### src/rtl/vr_rr_arbiter.sv
// Round-robin N-to-1 valid/ready arbiter with bounded burst lock and a single
// registered output stage (valid/data/id) towards the shared downstream link.
module vr_rr_arbiter #(
    parameter int N_REQ     = 4,
    parameter int DATA_W    = 8,
    parameter int MAX_BURST = 4,
    parameter int ID_W      = $clog2(N_REQ)
) (
    input  logic                    clk,
    input  logic                    rst_n,
    input  logic [N_REQ*DATA_W-1:0] req_data_i,
    input  logic [N_REQ-1:0]        req_valid_i,
    output logic [N_REQ-1:0]        req_ready_o,
    output logic [DATA_W-1:0]       out_data_o,
    output logic                    out_valid_o,
    output logic [ID_W-1:0]         out_id_o,
    input  logic                    out_ready_i,
    output logic                    lock_o
);

    localparam int CNT_W = $clog2(MAX_BURST + 1);

    localparam logic [0:0] ST_UNLOCKED = 1'b0;
    localparam logic [0:0] ST_LOCKED   = 1'b1;

    logic [0:0]        state;
    logic [ID_W-1:0]   ptr;
    logic [ID_W-1:0]   owner;
    logic [CNT_W-1:0]  beat_cnt;

    logic              load_en;
    logic              locked;
    logic              owner_valid;
    logic              win_vld;
    logic [ID_W-1:0]   win;
    logic [ID_W-1:0]   ptr_nxt;
    logic [CNT_W-1:0]  beat_nxt;
    logic [DATA_W-1:0] win_data;
    logic              xfer;

    assign load_en     = ~out_valid_o | out_ready_i;
    assign locked      = (state == ST_LOCKED);
    assign lock_o      = locked;
    assign owner_valid = req_valid_i[owner];

    // A locked owner keeps the grant only while valid; otherwise the rotating
    // search from ptr (already owner+1) picks the next winner in the same cycle.
    always_comb begin
        logic [ID_W:0]   sum;
        logic [ID_W-1:0] cand;
        sum     = '0;
        cand    = '0;
        win     = '0;
        win_vld = 1'b0;
        if (locked && owner_valid) begin
            win     = owner;
            win_vld = 1'b1;
        end else begin
            for (int unsigned k = 0; k < N_REQ; k++) begin
                sum = {1'b0, ptr} + (ID_W+1)'(k);
                if (sum >= (ID_W+1)'(N_REQ))
                    sum = sum - (ID_W+1)'(N_REQ);
                cand = sum[ID_W-1:0];
                if (!win_vld && req_valid_i[cand]) begin
                    win     = cand;
                    win_vld = 1'b1;
                end
            end
        end
    end

    always_comb begin
        win_data = '0;
        for (int unsigned j = 0; j < N_REQ; j++) begin
            if (win == ID_W'(j))
                win_data = req_data_i[j*DATA_W +: DATA_W];
        end
    end

    always_comb begin
        req_ready_o = '0;
        if (rst_n && win_vld && load_en)
            req_ready_o[win] = 1'b1;
    end

    assign xfer     = win_vld & load_en;
    assign ptr_nxt  = (win == ID_W'(N_REQ - 1)) ? '0 : win + 1'b1;
    assign beat_nxt = beat_cnt + 1'b1;

    always_ff @(posedge clk or negedge rst_n) begin
        if (!rst_n) begin
            out_valid_o <= 1'b0;
            out_data_o  <= '0;
            out_id_o    <= '0;
            state       <= ST_UNLOCKED;
            ptr         <= '0;
            owner       <= '0;
            beat_cnt    <= '0;
        end else if (load_en) begin
            if (xfer) begin
                out_data_o  <= win_data;
                out_id_o    <= win;
                out_valid_o <= 1'b1;
            end else begin
                out_valid_o <= 1'b0;
            end

            if (locked && owner_valid) begin
                if (beat_nxt == CNT_W'(MAX_BURST)) begin
                    state    <= ST_UNLOCKED;
                    beat_cnt <= '0;
                end else begin
                    beat_cnt <= beat_nxt;
                end
            end else if (xfer) begin
                ptr      <= ptr_nxt;
                owner    <= win;
                beat_cnt <= CNT_W'(1);
                state    <= (MAX_BURST > 1) ? ST_LOCKED : ST_UNLOCKED;
            end else begin
                state    <= ST_UNLOCKED;
                beat_cnt <= '0;
            end
        end
    end

endmodule
### config.mk
export PLATFORM = ihp-sg13g2
export DESIGN_NAME = vr_rr_arbiter
export DESIGN_NICKNAME = d
export VERILOG_FILES = /design/src/rtl/vr_rr_arbiter.sv
export SDC_FILE = /design/constraint.sdc
export NUM_CORES = 1
export LEC_CHECK = 0
export ABC_AREA = 1
export BUFFER_PORTS_ARGS = -buffer_cell sg13g2_buf_2
export CORE_MARGIN = 20
export CORE_UTILIZATION = 52
export CTS_CLUSTER_DIAMETER = 40
export DETAILED_ROUTE_END_ITERATION = 8
export PLACE_DENSITY = 0.82
export SLEW_MARGIN = 20
export SYNTH_ARGS = -nofsm -noshare
export SYNTH_HDL_FRONTEND = slang
export SYNTH_SLANG_ARGS = --single-unit
### constraint.sdc
create_clock -name clk -period 2.1 [get_ports clk]
set_clock_uncertainty 0.15 [all_clocks]
set_input_delay 0.21 -clock clk [delete_from_list [all_inputs] [get_ports clk]]
set_output_delay 0.21 -clock clk [all_outputs]
set_load 0.02 [all_outputs]
# Word-level counts from Yosys, hierarchy flattened
# Index checks and enable logic that the tools add are counted.
# totals
in_bits,39
ff_bits,19
# classes
n_bitwise,4
n_mux,45
n_addsub,9
n_lt_le_gt_ge,11
n_reduce_logical,14
eq_ne,5
# ops
operator,n
2-to-1 mux 8 bit,4
2-to-1 mux 2 bit,14
< comparator 2 x 3 -> 1 bit (second input constant),6
2-to-1 mux 1 bit,18
binary-select mux 1 bit (select 2 bit),5
>= comparator 3 bit (second input constant),3
subtractor 2 x 1 -> 2 bit (second input constant),4
logical AND 1 bit,7
adder 2 x 2 -> 3 bit (second input constant),2
2-to-1 mux 3 bit,2
== test 2 bit (second input constant),2
2-to-1 mux 4 bit,1
AND reduction 2 bit,2
adder 2 x 1 -> 3 bit (second input constant),1
adder 3 x 1 -> 3 bit (second input constant),1
== test 3 bit (second input constant),1
>= comparator 2 x 3 -> 1 bit (second input constant),1
logical NOT 1 bit,3
AND reduction 3 bit,1
adder 2 x 1 -> 2 bit (second input constant),1
demux 1 bit (select 2 bit),1
== test 2 x 1 -> 1 bit (second input constant),1
>= comparator 2 x 1 -> 1 bit (second input constant),1
logical NOT 2 bit,1
other kinds (4),5

# Depth between registers and ports, before layout
# Gate-level depths: netlist (run 1).
# logic_depth
ltp_word,25
mapped_depth,16

# Least setup slack after synthesis (run 1)
# Ideal clock, no wire load.
# synth_path
path_kind,flip-flop to output port
start,reg ptr[0]
end,out req_ready_o[2]
setup_slack_ns,0.536
required_ns,1.740
path_buffers,1
t_arrival_ns,1.204
path_stages_with_launch,13
cell_sequence,dfrbpq_1 -> buf_16 -> xnor2_1 -> nand2_2 -> inv_2 -> nor2_2 -> nand2_2 -> nand3_1 -> nand3_1 -> nand2_2 -> nor2_2 -> inv_2 -> nor2_1
# synth_via
elab_chain_len,24
# synth_rtl
element,line_no,source
start: declaration,27,logic [ID_W-1:0] ptr;
start signal: assignment,116,ptr <= ptr_nxt;
>= comparator 2 x 3 -> 1 bit / subtractor 2 x 1 -> 2 bit (equally long branches),"61, 62",
2-to-1 mux 2 bit,61,if (sum >= (ID_W+1)'(N_REQ))
2-to-1 mux 2 bit,55,if (locked && owner_valid) begin
binary-select mux 1 bit (select 2 bit),64,if (!win_vld && req_valid_i[cand]) begin
2-to-1 mux 1 bit (not written as such),64,
2-to-1 mux 1 bit,64,
2-to-1 mux 1 bit,55,
logical NOT 1 bit,64,
(+8 left out),-,
logical AND 1 bit,64,
2-to-1 mux 2 bit,64,
2-to-1 mux 2 bit,55,
< comparator 2 x 3 -> 1 bit (not written as such) / >= comparator 2 x 1 -> 1 bit (equally long branches),83,req_ready_o[win] = 1'b1;
logical AND 1 bit (not written as such),83,
2-to-1 mux 1 bit (not written as such),83,
demux 1 bit (select 2 bit),83,
2-to-1 mux 4 bit *,82,if (rst_n && win_vld && load_en)
end: declaration,13,"output logic [N_REQ-1:0] req_ready_o,"
# Mark *: on every way between the ends. The rest lies on a longest branch, timed or not. The select of a mux whose other input is x is not followed.

# Worst setup path after layout (run 1)
# layout_path
start,reg ptr[0]
end,out req_ready_o[3]
# The elaborated chain is that of the path after synthesis.

==> flow_metrics.py, run 1 <==
metrics = {
    "synthesis": {
        "synth_most_common_cell": "nand2_1",
        "synth_top_cell_by_area": "dfrbpq_1",
        "syn_area_um2": 2580,
        "synthCells": 206,
        "ys_top_cells_by_count": "nand2_1 (36), nand3_1 (34), nor2_1 (33)",
        "avgSynthCellArea_um2": 12.5,
        "synth_seq_cells": 19,
        "synth_top_flop_cell": "dfrbpq_1",
        "yosysSeqAreaShare_pct": 36.0,
        "yosysTopAreaCellShare_pct": 36.0,
        "syn_nets": 245,
        "yosysWarnings": 1,
        "synth.area.top_cells": "dfrbpq_1 (36%), nand3_1 (12%), nand2_1 (10%)",
        "synth_cell_types": 25,
    },
    "clocking": {
        "numCtsBuffers": 5,
        "htree_levels": 2,
        "cts.sinks": 19,
        "clkLatencyLatePin_ns": 0.19,
        "path_clk_slew_ns": 0.04,
        "clockBufferDepth": 2,
        "cts_root_buf": "buf_4",
        "cts_tree": "done",
    },
    "sta": {
        "report.final.hold_viol_count": 0,
        "setup_tns_ns": 0,
        "fmaxAchievable_ghz": 0.514,
        "rsz0062_at_grt": "no",
        "fin_crit_sh_pct": 92.6,
        "tightestPinTransition_ns": 0.249,
        "setup_violations": 0,
        "drv_fanout": 0,
        "drv_slew": 0,
        "slew_headroom_pct": 90.1,
        "period_minus_slack_ns": 1.95,
    },
    "routing": {
        "drt-vias-per-instance": 5.35,
        "first_pass_iters": 4,
        "vias": 1487,
        "routed_wl_um": 6050,
        "route.detailed.drc": 0,
        "first_iter_violations": 98,
        "wl_per_cell_um": 21.8,
        "antenna_left": 0,
    },
    "floorplan": {
        "start_util_pct": 57.4,
        "std_cell_rows": 17,
        "die_area_um2": 12200,
        "die_w_um": 110,
        "core_um2": 4500,
        "die_y_um": 110,
        "ioPinCount": 55,
        "taps": 0,
    },
    "grt": {
        "grt_pass1_wl_um": 9240,
        "gr-total-overflow": 0,
        "antenna_found_initial": 0,
        "grt_pass1_vias": 1534,
        "track_usage_pct": 6.94,
        "grt_max_degree": 9,
    },
    "layout": {
        "final_nets": 318,
        "fin_util_pct": 71.0,
        "finalInstanceArea_um2": 3200,
        "syn2layout_area_growth_pct": 23.7,
        "drive_gt1_share_pct": 33.5,
        "diodes": 0,
        "fin_cells": 278,
    },
    "placed_design": {
        "dp_cells": 266,
        "placed_area_um2": 3070,
        "portBuffers": 54,
        "gp_congestion": 0.581,
        "post-dp-hpwl_um": 5020,
    },
    "worst_setup_path": {
        "r2r_cells": 13,
        "reg2reg_to": "out_data_o[2]$_DFFE_PN0P_",
        "arrival_ns": 1.59,
        "cp_slowest_cell": "dfrbpq_2",
        "cp_top_family": "simple AND/OR/NAND/NOR gates",
        "slowest_delay_ns": 0.25,
        "worstPathRequired_ns": 1.74,
        "cp_cell_sequence": "buf_2, xnor2_1, nand2_2, nand2_2, o21ai_1, nand3_1, nand2_2, buf_2, nand2_2, nor2_1, buf_2",
        "rrSetupSlack_ns": 0.30,
        "critPathBufInv": 3,
        "path_class": "register to primary output",
        "setup.worst_path.start_class": "register",
        "crit_path_end_kind": "primary output",
        "critPathMaxFanout": 8,
        "r2r-start": "ptr[0]$_DFFE_PN0P_",
        "cp_common_cell": "nand2_2",
    },
    "run_status": {
        "status": "finished, final reports clean",
    },
    "hold_path": {
        "min_path_type": "input pin to asynchronous set/reset pin",
    },
    "run": {
        "max-cap-violations": 0,
    },
}
-- layer usage --
| metal | GRT usage [%] | vias up | wire [um] |
|---|---|---|---|
| Metal5 | 0 | - | 0 |
| Metal4 | 0 | 0 | 117 |
| Metal3 | 11.4 | 28 | 2740 |
| Metal2 | 17.1 | 643 | 3190 |
| Metal1 | - | 816 | - |
-- worst max path at each step --
stage,start,endpoint,slack (ns),cells past startpoint
finish,ptr[0]$_DFFE_PN0P_,req_ready_o[3],0.15,11
global route,ptr[0]$_DFFE_PN0P_,req_ready_o[3],0.007,12
CTS,ptr[0]$_DFFE_PN0P_,req_ready_o[3],0.005,11
detailed placement,ptr[0]$_DFFE_PN0P_,out_data_o[4]$_DFFE_PN0P_,0.21,13
global placement,ptr[0]$_DFFE_PN0P_,req_ready_o[3],0.24,11
floorplan,ptr[0]$_DFFE_PN0P_,req_ready_o[2],0.54,12
-- cells by family after synthesis --
kind of cell | count (synthesis) | share of synthesized area, %
and+or+nand+nor | 144 | 48.6
buffers and inverters | 23 | 7.58
DFF | 19 | 36.0
AOI/OAI and AO/OA | 18 | 6.67
xor gates and xnor gates | 2 | 1.12
-- flip-flops by register name (all words and copies together), names as in the netlist --
register     flops
beat_cnt         3
lock_o           1
out_data_o       8
out_id_o         2
out_valid_o      1
owner            2
ptr              2
-- stage by stage --
stage	hold slack (ns)	setup slack (ns)
after global routing	0.109	0.00674
after CTS	0.110	0.00520
final	0.110	0.155
after floorplan	0.106	0.536
after global placement	0.117	0.237
after detailed placement	0.138	0.211
-- cell type report --
class | instances | area (um^2)
timing repair buffer | 70 | 610
clock buffer | 5 | 72.6
clock inverter | 1 | 5.44
inverter | 19 | 120
fill | 246 | 1310
multi-input combinational | 164 | 1460
sequential | 19 | 933
-- cell usage in the layout, fill, tap and decap left out, drive strengths merged --
cell type  instances
nand2b             3
inv               20
nand3             34
a21o               2
a21oi             10
nor2              41
nor2b             14
buf               75
xnor2              1
o21ai              5
xor2               1
nand2             48
dfrbpq            19
nor3               4
a22oi              1
-- timing repair --
action	in CTS	in global routing
resized for setup	0	3
setup endpoints to repair	0	4
hold buffers	0	0
setup buffers	0	6
Power of run 1 is left out: the tool's default activity adds up to more than one toggle a clock period on the data nets, which glitch-free logic cannot reach.
==> run 2: changes to the inputs <==
--- a/config.mk
+++ b/config.mk
@@ -12,6 +12,7 @@
 export CTS_CLUSTER_DIAMETER = 40
 export DETAILED_ROUTE_END_ITERATION = 8
 export PLACE_DENSITY = 0.82
+export REMOVE_ABC_BUFFERS = 1
 export SLEW_MARGIN = 20
 export SYNTH_ARGS = -nofsm -noshare
 export SYNTH_HDL_FRONTEND = slang
==> flow_metrics.py, run 2 (same netlist as run 1, synthesis figures left out) <==
metrics = {
    "run_status": {
        "status": "finished, final reports clean",
    },
    "clocking": {
        "cts_root_buf": "buf_4",
        "path_clk_slew_ns": 0.05,
        "numCtsBuffers": 5,
        "cts_tree": "done",
        "clockBufferDepth": 2,
        "cts.sinks": 19,
        "clkLatencyLatePin_ns": 0.18,
        "postCtsHoldBufs": 0,
        "htree_levels": 2,
    },
    "sta": {
        "slew_headroom_pct": 89.7,
        "period_minus_slack_ns": 1.93,
        "setup_violations": 0,
        "drv_slew": 0,
        "fmaxAchievable_ghz": 0.518,
        "drv_fanout": 0,
        "tightestPinTransition_ns": 0.258,
        "fin_crit_sh_pct": 92.0,
        "report.final.hold_viol_count": 0,
        "setup_tns_ns": 0,
        "rsz0062_at_grt": "no",
    },
    "floorplan": {
        "die_w_um": 110,
        "die_y_um": 110,
        "core_um2": 4500,
        "ioPinCount": 55,
        "std_cell_rows": 17,
        "start_util_pct": 57.4,
        "taps": 0,
        "die_area_um2": 12200,
    },
    "routing": {
        "routed_wl_um": 5890,
        "wl_per_cell_um": 21.4,
        "first_iter_violations": 100,
        "first_pass_iters": 4,
        "drt-vias-per-instance": 5.53,
        "antenna_left": 0,
        "route.detailed.drc": 0,
        "vias": 1520,
    },
    "layout": {
        "final_nets": 315,
        "regMostFlops": "out_data_o",
        "final_common_cell": "buf_2",
        "largest_register_ffs": 8,
        "final_cell_mix": "buf_2 (56), nand2_1 (36), nand3_1 (34)",
        "drive_gt1_share_pct": 34.2,
        "reg.largest.list": "out_data_o (8), beat_cnt (3)",
        "syn2layout_area_growth_pct": 23.2,
        "diodes": 0,
    },
    "grt": {
        "antenna_found_initial": 0,
        "gr-total-overflow": 0,
        "grt_pass1_vias": 1548,
        "grt_pass1_wl_um": 9320,
        "track_usage_pct": 6.89,
        "grt_max_degree": 9,
    },
    "placed_design": {
        "gp_congestion": 0.604,
        "portBuffers": 54,
        "post-dp-hpwl_um": 4910,
    },
    "worst_setup_path": {
        "arrival_ns": 1.57,
        "setup.worst_path.start_class": "register",
        "path_class": "register to primary output",
        "crit_path_end_kind": "primary output",
        "worstPathRequired_ns": 1.74,
        "critPathMaxFanout": 8,
    },
    "run": {
        "max-cap-violations": 0,
    },
    "hold_path": {
        "min_path_type": "input pin to asynchronous set/reset pin",
    },
}
==> run 2: cell count changes in the layout (fill, tap and decap cells not counted), sizes merged <==
cell / previous run / this run
buf: 75 / 72
==> run 2: layer usage <==
| layer | track usage (%) | up-vias | routed length (um) |
|---|---|---|---|
| Metal2 | 16.3 | 663 | 2970 |
| Metal1 | - | 814 | - |
| Metal5 | 0 | - | 0 |
| Metal4 | 0 | 0 | 171 |
| Metal3 | 11.8 | 43 | 2750 |
==> run 2: worst max-delay path, stage by stage (launching register included) <==
cell and delay [ns]:
dfrbpq_2 0.22, buf_4 0.14, inv_8 0.03, nand2_1 0.03, nand2_1 0.07, nand2_1 0.08, nand2_2 0.07, o21ai_1 0.13
nand3_1 0.12, nand2_2 0.09, buf_2 0.14, nand2_2 0.09, nor2_1 0.07, buf_2 0.12
==> run 2: worst paths after layout <==
kind / endpoint / slack, ns / start / cells past startpoint
max: req_ready_o[3] / 0.17 / ptr[0]$_DFFE_PN0P_ / 13
min reg2reg: beat_cnt[2]$_DFFE_PN0P_ / 0.13 / beat_cnt[2]$_DFFE_PN0P_ / 2
min: out_data_o[6]$_DFFE_PN0P_ / 0.09 / rst_n / 1
min in group clk: beat_cnt[2]$_DFFE_PN0P_ / 0.13 / beat_cnt[2]$_DFFE_PN0P_ / 2
max in group asynchronous: ptr[1]$_DFFE_PN0P_ / 1.41 / rst_n / 2
max reg2reg: out_data_o[7]$_DFFE_PN0P_ / 0.28 / ptr[0]$_DFFE_PN0P_ / 16
==> run 2: timing repair <==
item / in CTS / in global routing
setup buffers: 0 / 3
endpoints found under the setup margin: 0 / 3
gates resized for setup: 0 / 2
==> run 2: per-stage QoR <==
| stage | area (um^2) | std cells | setup slack [ns] | hold slack (ns) | util (%) |
|---|---|---|---|---|---|
| after global routing | 3180 | 275 | 0.0239 | 0.0754 | 70.7 |
| final | 3180 | 275 | 0.169 | 0.0856 | 70.7 |
| after global placement | 3080 | 266 | 0.307 | 0.118 | 68.4 |
| after CTS | 3160 | 272 | 0.0601 | 0.0798 | 70.1 |
| after floorplan | 2510 | 202 | 0.298 | 0.106 | - |
| after detailed placement | 3080 | 266 | 0.247 | 0.122 | 68.4 |
==> run 2: final cells by class <==
| type | count | area, um^2 |
|---|---|---|
| Sequential cell | 19 | 933 |
| Multi-Input combinational cell | 164 | 1460 |
| Timing Repair Buffer | 67 | 595 |
| Clock inverter | 1 | 5.44 |
| Inverter | 19 | 120 |
| Fill cell | 238 | 1320 |
| Clock buffer | 5 | 72.6 |
Power of run 2 is left out for the same reason.
